File: config.mk
export PLATFORM = ihp-sg13g2
export DESIGN_NAME = parking_gate_arbiter
export DESIGN_NICKNAME = d
export VERILOG_FILES = /design/src/rtl/parking_gate_arbiter.sv
export SDC_FILE = /design/constraint.sdc
export NUM_CORES = 1
export LEC_CHECK = 0
export ABC_AREA = 1
export BUFFER_PORTS_ARGS = -buffer_cell sg13g2_buf_1
export CORE_UTILIZATION = 47
export DETAILED_ROUTE_END_ITERATION = 8
export GPL_ROUTABILITY_DRIVEN = 1
export GPL_TIMING_DRIVEN = 0
export PLACE_DENSITY = 0.79
export SYNTH_ARGS = -nofsm -noshare
export SYNTH_HDL_FRONTEND = slang
export SYNTH_SLANG_ARGS = --single-unit
File: constraint.sdc
create_clock -name clk -period 1.8 [get_ports clk]
set_clock_uncertainty 0.1 [all_clocks]
set_input_delay 0.09 -clock clk [delete_from_list [all_inputs] [get_ports clk]]
set_output_delay 0.09 -clock clk [all_outputs]
set_load 0.02 [all_outputs]
File: src/rtl/parking_gate_arbiter.sv
// Round-robin arbiter for the shared parking barrier gate: four level requesters, one commit
// pulse per served request. Define PARKING_ARB_STATS_EN to add saturating served/reject counters.
module parking_gate_arbiter #(
  parameter int unsigned CNT_W       = 11,
  parameter int unsigned OPEN_CYCLES = 4
) (
  input  logic             clk,
  input  logic             rst,
  input  logic [3:0]       req,
  input  logic [CNT_W-1:0] pc,
  input  logic [CNT_W-1:0] upc,
  input  logic [CNT_W-1:0] vs,
  input  logic [CNT_W-1:0] uvs,
  output logic [3:0]       ack,
  output logic [3:0]       reject,
  output logic             ci,
  output logic             uci,
  output logic             ce,
  output logic             uce,
  output logic             gate_open,
  output logic             busy,
`ifdef PARKING_ARB_STATS_EN
  output logic [15:0]      served_cnt,
  output logic [15:0]      reject_cnt,
`endif
  output logic [1:0]       grant_idx
);

  localparam int unsigned TW = (OPEN_CYCLES > 1) ? $clog2(OPEN_CYCLES) : 1;
  localparam logic [TW-1:0] TimerLoad = TW'(OPEN_CYCLES - 1);

  typedef enum logic [1:0] {StIdle, StOpen, StClose} state_e;

  state_e        state_q, state_d;
  logic [TW-1:0] timer_q, timer_d;
  logic [1:0]    ptr_q, ptr_d;
  logic [1:0]    grant_q, grant_d;
  logic [3:0]    ack_q, ack_d;
  logic [3:0]    reject_q, reject_d;
  logic          gate_q, gate_d;

  logic [3:0] valid;
  logic [3:0] elig;
  logic       exit_pend;
  logic       found;
  logic [1:0] winner;
  logic [1:0] idx;

  assign valid     = {upc != '0, pc != '0, uvs != '0, vs != '0};
  assign exit_pend = req[2] | req[3];
  // Entries that cannot be honoured step aside while an exit (which frees space) waits.
  assign elig      = req & ~({2'b00, ~valid[1:0]} & {4{exit_pend}});

  always_comb begin
    found  = 1'b0;
    winner = ptr_q;
    idx    = '0;
    for (int k = 0; k < 4; k++) begin
      idx = ptr_q + 2'(k);
      if (!found && elig[idx]) begin
        found  = 1'b1;
        winner = idx;
      end
    end
  end

  always_comb begin
    state_d  = state_q;
    timer_d  = timer_q;
    ptr_d    = ptr_q;
    grant_d  = grant_q;
    gate_d   = gate_q;
    ack_d    = '0;
    reject_d = '0;
    case (state_q)
      StIdle: begin
        if (found) begin
          ptr_d = winner + 2'd1;
          if (valid[winner]) begin
            ack_d   = 4'b0001 << winner;
            gate_d  = 1'b1;
            grant_d = winner;
            timer_d = TimerLoad;
            state_d = StOpen;
          end else begin
            reject_d = 4'b0001 << winner;
          end
        end
      end
      StOpen: begin
        if (timer_q == '0) begin
          gate_d  = 1'b0;
          state_d = StClose;
        end else begin
          timer_d = timer_q - TW'(1);
        end
      end
      StClose: state_d = StIdle;
      default: state_d = StIdle;
    endcase
  end

  always_ff @(posedge clk) begin
    if (rst) begin
      state_q  <= StIdle;
      timer_q  <= '0;
      ptr_q    <= '0;
      grant_q  <= '0;
      ack_q    <= '0;
      reject_q <= '0;
      gate_q   <= 1'b0;
    end else begin
      state_q  <= state_d;
      timer_q  <= timer_d;
      ptr_q    <= ptr_d;
      grant_q  <= grant_d;
      ack_q    <= ack_d;
      reject_q <= reject_d;
      gate_q   <= gate_d;
    end
  end

  assign ack       = ack_q;
  assign reject    = reject_q;
  assign ci        = ack_q[0];
  assign uci       = ack_q[1];
  assign ce        = ack_q[2];
  assign uce       = ack_q[3];
  assign gate_open = gate_q;
  assign busy      = (state_q != StIdle);
  assign grant_idx = grant_q;

`ifdef PARKING_ARB_STATS_EN
  logic [15:0] served_q, rejected_q;

  always_ff @(posedge clk) begin
    if (rst) begin
      served_q   <= '0;
      rejected_q <= '0;
    end else begin
      if (|ack_d && served_q != 16'hFFFF) served_q <= served_q + 16'd1;
      if (|reject_d && rejected_q != 16'hFFFF) rejected_q <= rejected_q + 16'd1;
    end
  end

  assign served_cnt = served_q;
  assign reject_cnt = rejected_q;
`endif

endmodule

==> results of run 1 <==
## cell type report
class	count	area, µm²
Clock inverter	3	16.3
Multi-Input combinational cell	119	1150
Fill cell	224	1140
Inverter	22	125
Timing Repair Buffer	99	797
Buffer	4	29.0
Sequential cell	17	835
Tie cell	17	123
Clock buffer	5	45.4
## sequential cells by signal, indices dropped and copies added (netlist names)
register and count:
ack 4, state_q 2, timer_q 2, gate_open 1, ptr_q 2, grant_idx 2
reject 4
## cells in the final DEF (no fill, tap or decap)
cell type       n
nand3_1        16
tiehi          17
nor4_1          4
buf_2           8
nor3_1          3
and2_1          2
nand2_2        13
or2_1           1
nand2_1        21
nor2_1         12
a221oi_1        1
nand2b_2        1
inv_1          22
a21oi_1         7
o21ai_1         8
nor2b_2         1
nor2b_1         2
buf_8           3
nor2_2         16
a21oi_2         2
dlygate4sd3_1   1
buf_1          94
dfrbpq_2        1
inv_2           3
a21o_1          1
nor3_2          3
xnor2_1         3
nand2b_1        2
dfrbpq_1       16
buf_4           2
## layer usage
| layer | routed length (µm) | vias to the layer above | track usage [%] |
|---|---|---|---|
| Metal5 | 0 | - | 0 |
| Metal4 | 152 | 0 | 0 |
| Metal3 | 2220 | 34 | 10.4 |
| Metal1 | - | 758 | - |
| Metal2 | 2780 | 546 | 17.8 |
## worst min-delay path: cells and delay by family, from the launching register on
family,cells,cell delay [ps]
buf+inv,1,30
compound gates,1,50
flops,1,180
## metrics by stage
step	instance area [µm²]	hold slack, ps	utilization (%)	setup TNS, ps
2_1_floorplan	2210	42.7	-	0
3_3_place_gp	2690	173	63.1	-1490
3_5_place_dp	2690	169	63.3	-3740
4_1_cts	2980	203	69.9	0
5_1_grt	3120	222	73.2	-2090
6_report	3120	195	73.2	-354
## final timing paths
kind / from / end / slack [ps] / cells after the start
max: ptr_q[0]$_SDFFE_PP0P_ / reject[3]$_SDFF_PP0_ / -80 / 18
min: grant_idx[0]$_SDFFE_PP0P_ / grant_idx[0]$_SDFFE_PP0P_ / 190 / 2
max reg2reg: ptr_q[0]$_SDFFE_PP0P_ / reject[3]$_SDFF_PP0_ / -80 / 18
min reg2reg: grant_idx[0]$_SDFFE_PP0P_ / grant_idx[0]$_SDFFE_PP0P_ / 190 / 2
## repair_timing
item | in CTS | in global routing
setup buffers | 25 | 9
pin swaps | 13 | 6
hold buffers | 1 | 0
resized for setup | 9 | 19
gates cloned | 0 | 0
setup endpoints to repair | 14 | 15
endpoints found under the hold margin | 3 | 0
## cell families after synthesis
family,Yosys count
AND/OR/NAND/NOR,97
other,1
flip-flops,17
buffers and inverters,27
AO/OA/AOI/OAI,19
XOR/XNOR,3
==> results.toml, run 1 <==
[run_status]
outcome = "finished, violations left"
violations = "negative setup slack"

[timing]
drv_fanout = 0
slew_headroom_pct = 91.6
hold_violations = 0
setup_slack_ps = -75.8
period_minus_slack_ps = 1880
min_period_over_period_pct = 104
grt_setup_unrepaired = "true"
fmax_mhz = 533
slew_viol_final = 0
worstMarginPinSlew_ps = 212
finalSetupViolCount = 8

[setup_path]
end_kind = "register"
start_kind = "register"
cp.required_ps = 1760
cp_top_family = "simple AND/OR/NAND/NOR gates"
critPathSlowestCell = "dfrbpq_2"
cp_common_cell = "nand2_1"
cp_cell_sequence = "buf_8, nand3_1, nand2_1, nand2_1, nand2_1, nand3_1, nand2_1, nand2_1, nand3_1, nand2_2, nand2_2, nor2b_1, nor2_1, nand2_2, inv_2, nand3_1, buf_4, nor2_2"
path_buf_inv = 3
worstSetupPathType = "register to register"
crit_path_max_fanout = 8
critPathMaxStageDelay_ps = 230
crit_arrival_ps = 1830

[routing]
dr_total_vias = 1338
drt_iter0_drc = 84
detail-route-antenna-nets = 0
wirelength_um = 5150
post_drt_wl_per_cell_um = 18.0
firstDrtPassIters = 4
drc_errors = 0
via_per_inst = 4.68

[floorplanning]
die_area_mm2 = 0.0104
die_h_um = 102
io_pins = 66
taps = 0
row_count = 17
initial_core_util_pct = 49.3
fp.dieW_um = 102
core_area_mm2 = 0.00426

[final_layout]
drive_above_1_share_pct = 18.5
nNetsFinal = 335
diodes = 0
fin_cells = 286
area.growth.synth_to_final_pct = 48.6

[logic_synthesis]
synth_top_cell_by_area = "dfrbpq_1"
synth_comb_area_leader = "simple AND/OR/NAND/NOR gates"
synthCells = 164
synth.area.mux_share_pct = 0
synth_most_common_cell = "nand2_1"
synth_area_leaders = "dfrbpq_1 40%, nand2_1 8.3%, nand3_1 6.9%, nor2_1 6.6%, inv_1 5.7%"
ys_ff_latch = 17
synth_xor_area_share_pct = 2.08
syn_area_mm2 = 0.00210
syn-mean-instance-area_um2 = 12.8
synth_top_area_share_pct = 39.7
ys_seq_area_share_pct = 39.7
synth_compound_area_share_pct = 8.65
synth-simple-area-share_pct = 41.0
synthFlopType = "dfrbpq_1"
synthDistinctLibCells = 24
yosys_warnings = 1
yosys-top-cells-count = "24 x nand2_1, 22 x inv_1, 19 x nor2_1"

[clocking]
clock_sinks = 17
cts_tree = "built"
clk_pin_slew_ps = 70
htreeDepth = 2
cts_inserted_buffers = 5
worstSkewPairLatency_ps = 190
clockBufferDepth = 2
root_buffer = "buf_2"

[global_routing]
antenna_found_initial = 0
grt_pass1_wl_um = 8010
overflow = 0
grt_pass1_vias = 1372
track_usage_pct = 6.79
grt_max_degree = 9

[place]
dp.cells = 246
port_buffers = 65
pre_cts_ws_ps = -311
gp_congestion = 0.580
dp_hpwl_um = 3830

[hold_path]
holdCritPathClass = "register to register"

[flow_run]
maxCapViolations = 0
Power of run 1 is left out: the tool's default activity adds up to more than one toggle a clock period on the data nets, which glitch-free logic cannot reach.
==> inputs of run 2 (changes only) <==
- CORE_UTILIZATION: 47 -> 43
- PLACE_DENSITY: 0.79 -> 0.76
- clock period: 1.8 -> 1.6 ns (I/O delays scaled with it)
==> results.toml, run 2 (same netlist as run 1, synthesis figures left out) <==
[global_routing]
overflow = 0
antenna_found_initial = 0
grt_pass1_vias = 1397
grt_max_degree = 9
grt_pass1_wl_um = 7600
track_usage_pct = 6.20

[clocking]
cts_inserted_buffers = 5
worstSkewPairLatency_ps = 190
clockBufferDepth = 2
root_buffer = "buf_2"
clk_pin_slew_ps = 60
cts_tree = "built"
clock_sinks = 17
htreeDepth = 2

[place]
gp_congestion = 0.596
port_buffers = 65
dp_hpwl_um = 3750
dpl_cell_area_mm2 = 0.00269
pre_cts_ws_ps = -514

[floorplanning]
die_h_um = 105
die_area_mm2 = 0.0110
core_area_mm2 = 0.00470
io_pins = 66
taps = 0
initial_core_util_pct = 44.6
row_count = 18
fp.dieW_um = 105

[final_layout]
final_common_cell = "buf_1"
fillers = 275
area.growth.synth_to_final_pct = 45.2
multiInputGateArea_mm2 = 0.00113
seq_area_um2 = 835
diodes = 0
layout_common_cells = "90 x buf_1, 22 x inv_1, 21 x nand2_1"
design_area_mm2 = 0.00305
drive_above_1_share_pct = 16.5
nNetsFinal = 328

[timing]
hold_violations = 0
grt_setup_unrepaired = "true"
slew_viol_final = 0
drv_fanout = 0
fmax_mhz = 532
setup_slack_ps = -281
finalSetupViolCount = 15
fin_tns_setup_ps = -3610
min_period_over_period_pct = 118
slew_headroom_pct = 92.4
period_minus_slack_ps = 1880
worstMarginPinSlew_ps = 190

[pwr]
max-vdd-ir-drop_v = 0.00788
power_mw = 2.55
p_per_area_mw_per_mm2 = 836
leakage_nw = 114

[run_status]
outcome = "finished, violations left"
violations = "negative setup slack"

[routing]
firstDrtPassIters = 4
wirelength_um = 4640
metal2_length_um = 2470
dr_total_vias = 1260
wl_metal3_um = 2120
drc_errors = 0
post_drt_wl_per_cell_um = 16.6
detail-route-antenna-nets = 0
wl_metal4_um = 44
via_per_inst = 4.52
drt_iter0_drc = 60

[setup_path]
end_kind = "register"
critPathSlowestCell = "dfrbpq_2"
worstSetupPathType = "register to register"
critPathMaxStageDelay_ps = 200
cp_common_cell = "nand3_1"
start_kind = "register"
crit_path_max_fanout = 8
crit_arrival_ps = 1850
cp.required_ps = 1570
cp_cell_sequence = "buf_8, buf_16, xnor2_1, buf_2, nand3_1, nand2_1, nand3_1, nand2_1, nand2_1, nand3_1, nand2_2, buf_2, nor3_2, nor2_2, nand2_2, nand3_1, buf_4, nor2_2"
cp_top_family = "simple AND/OR/NAND/NOR gates"
path_buf_inv = 5

[flow_run]
maxCapViolations = 0

[hold_path]
holdCritPathClass = "register to register"
## run 2: cell types whose count changed in the layout (fill, tap and decap cells not counted)
cell,before,now
buf_8,3,1
nor2_2,16,13
buf_2,8,7
buf_16,0,1
nor2_1,12,15
a21oi_1,7,8
buf_4,2,1
buf_1,94,90
a21oi_2,2,1
## run 2: power by group
group / switching (mW) / internal (mW)
clock network: 0.0966 / 0.0677
logic: 0.899 / 0.639
registers: 0.0445 / 0.800
## run 2: layer usage
metal | track usage, % | up-vias | share of wire [%]
Metal1 | - | 747 | -
Metal3 | 10.2 | 12 | 46
Metal5 | 0 | - | 0
Metal4 | 0 | 0 | 0.95
Metal2 | 15.2 | 501 | 53
## run 2: layout make-up
class                      instances  area share [%]
buffer                             5            1.73
tie                               17            4.05
multi-input combinational        119            37.1
inverter                          22            4.11
clock buffer                       5            1.49
sequential                        17            27.4
timing repair buffer              91            23.6
clock inverter                     3           0.536
## run 2: what timing repair did
item | CTS | global route
pin swaps | 16 | 11
resized for setup | 15 | 4
setup buffers | 22 | 2
setup endpoints to repair | 16 | 16
hold buffers | 1 | 0
hold endpoints to repair | 3 | 0
## run 2: worst paths after layout
kind,startpoint,slack [ps],cells past startpoint,to
hold / removal,gate_open$_SDFFE_PP0P_,190,2,gate_open$_SDFFE_PP0P_
setup / recovery,ptr_q[0]$_SDFFE_PP0P_,-280,18,ack[3]$_SDFF_PP0_
setup reg to reg,ptr_q[0]$_SDFFE_PP0P_,-280,18,ack[3]$_SDFF_PP0_
hold reg to reg,gate_open$_SDFFE_PP0P_,190,2,gate_open$_SDFFE_PP0P_
## run 2: per-stage QoR
step	util [%]	hold slack, ps	instances
final	64.8	193	279
after global routing	64.8	213	279
after CTS	64.2	199	277
after detailed placement	57.3	152	246
after global placement	57.1	159	245
after floorplan	-	32.7	180
## run 2: tightest hold or removal path, cell delays in order (launching register included)
cell and delay, ps:
dfrbpq_1 180, inv_1 30, a21oi_1 50
Note: power is estimated with default switching activity, not from simulation.
==> inputs of run 3 (changes only) <==
- TNS_END_PERCENT: default -> 5
==> results.toml, run 3 (same netlist as run 1, synthesis figures left out) <==
[clocking]
htreeDepth = 2
clock_sinks = 17
clk_pin_slew_ps = 60
worstSkewPairLatency_ps = 190
cts_tree = "built"
cts_inserted_buffers = 5
clockBufferDepth = 2
root_buffer = "buf_2"

[routing]
drt_iter0_drc = 56
drc_errors = 0
firstDrtPassIters = 4
via_per_inst = 4.57
post_drt_wl_per_cell_um = 16.5
detail-route-antenna-nets = 0
wirelength_um = 4460
dr_total_vias = 1238

[place]
port_buffers = 65
dp_hpwl_um = 3690
dp.cells = 246
gp_congestion = 0.588
pre_cts_ws_ps = -497

[timing]
setup_slack_ps = -283
worstMarginPinSlew_ps = 217
drv_fanout = 0
min_period_over_period_pct = 118
fin_tns_setup_ps = -3600
period_minus_slack_ps = 1880
hold_slack_ps = 87.5
grt_setup_unrepaired = "true"
slew_viol_final = 0
slew_headroom_pct = 91.3
fmax_mhz = 531
hold_violations = 0
finalSetupViolCount = 15

[final_layout]
seq_area_um2 = 835
final_common_cell = "buf_1"
nNetsFinal = 320
area.growth.synth_to_final_pct = 42.1
layout_common_cells = "79 x buf_1, 22 x inv_1, 19 x nand2_1"
diodes = 0
drive_above_1_share_pct = 17.3
fin_cells = 271
fillers = 262
multiInputGateArea_mm2 = 0.00112

[hold_path]
holdCritPathClass = "input pin to register"

[setup_path]
worstSetupPathType = "register to register"
end_kind = "register"
start_kind = "register"
crit_path_max_fanout = 8
cp.required_ps = 1560
crit_arrival_ps = 1840

[global_routing]
overflow = 0
grt_pass1_vias = 1261
antenna_found_initial = 0
grt_pass1_wl_um = 7140
grt_max_degree = 9
track_usage_pct = 5.94

[run_status]
outcome = "finished, violations left"
violations = "negative setup slack"

[pwr]
p_per_area_mw_per_mm2 = 831
leakage_nw = 122
max-vdd-ir-drop_v = 0.00675

[floorplanning]
die_area_mm2 = 0.0110
taps = 0
die_h_um = 105
core_area_mm2 = 0.00470
io_pins = 66
fp.dieW_um = 105
initial_core_util_pct = 44.6
row_count = 18

[flow_run]
maxCapViolations = 0
run 3: cell types whose count changed in the layout (fill, tap and decap cells not counted), sizes merged:
cell  previous run  this run
buf            100        92
run 3: where the power goes:
| group | internal [mW] | switching [mW] |
|---|---|---|
| Combinational | 0.609 | 0.862 |
| Clock | 0.0676 | 0.0959 |
| Sequential | 0.800 | 0.0425 |
| Total | 1.48 | 1.00 |
run 3: what timing repair did:
item | in CTS | in global routing
setup buffers | 11 | 5
pin swaps | 10 | 8
endpoints found under the hold margin | 3 | 0
resized for setup | 9 | 10
setup endpoints to repair | 16 | 16
hold buffers | 1 | 0
run 3: worst max-delay path: stages (launching register included):
cell and delay, ps:
dfrbpq_2 200, buf_8 80, buf_16 70, xnor2_1 110, buf_2 110, nand2_2 30
nand2_2 80, nor3_2 120, nand2_2 80, nand2_2 50, xnor2_1 200, nor3_2 100
nor2_2 60, nand2_2 80, inv_1 40, nand3_1 160, nor2_1 90
run 3: metrics by stage:
| stage | utilization [%] | power, mW | instance area, µm² |
|---|---|---|---|
| after floorplan | - | 1.72 | 2220 |
| after global placement | 57.1 | 1.96 | 2690 |
| after detailed placement | 57.3 | 1.98 | 2690 |
| after CTS | 62.0 | 2.34 | 2910 |
| after global routing | 63.4 | 2.67 | 2980 |
| final | 63.4 | 2.48 | 2980 |
run 3: worst paths after layout:
path	end	depth (start not counted)	slack [ps]	start
min reg2reg	grant_idx[0]$_SDFFE_PP0P_	2	190	grant_idx[0]$_SDFFE_PP0P_
max reg2reg	reject[0]$_SDFF_PP0_	16	-280	ptr_q[0]$_SDFFE_PP0P_
max	reject[0]$_SDFF_PP0_	16	-280	ptr_q[0]$_SDFFE_PP0P_
min	ptr_q[0]$_SDFFE_PP0P_	4	90	rst
run 3: metal layers:
layer	share of wire (%)	track usage [%]	vias up	wire (µm)
Metal4	1.4	0	0	63
Metal2	52	14.7	492	2320
Metal3	46	9.69	14	2080
Metal1	-	-	732	-
Metal5	0	0	-	0
run 3: cell type report:
cell class	instances	share of cell area [%]
clock buffers	5	1.52
tie cells	17	4.14
inverters	22	4.20
flip-flops and latches	17	28.0
multi-input cells	119	37.5
plain buffers	5	1.77
clock inverters	3	0.548
repair buffers	83	22.3
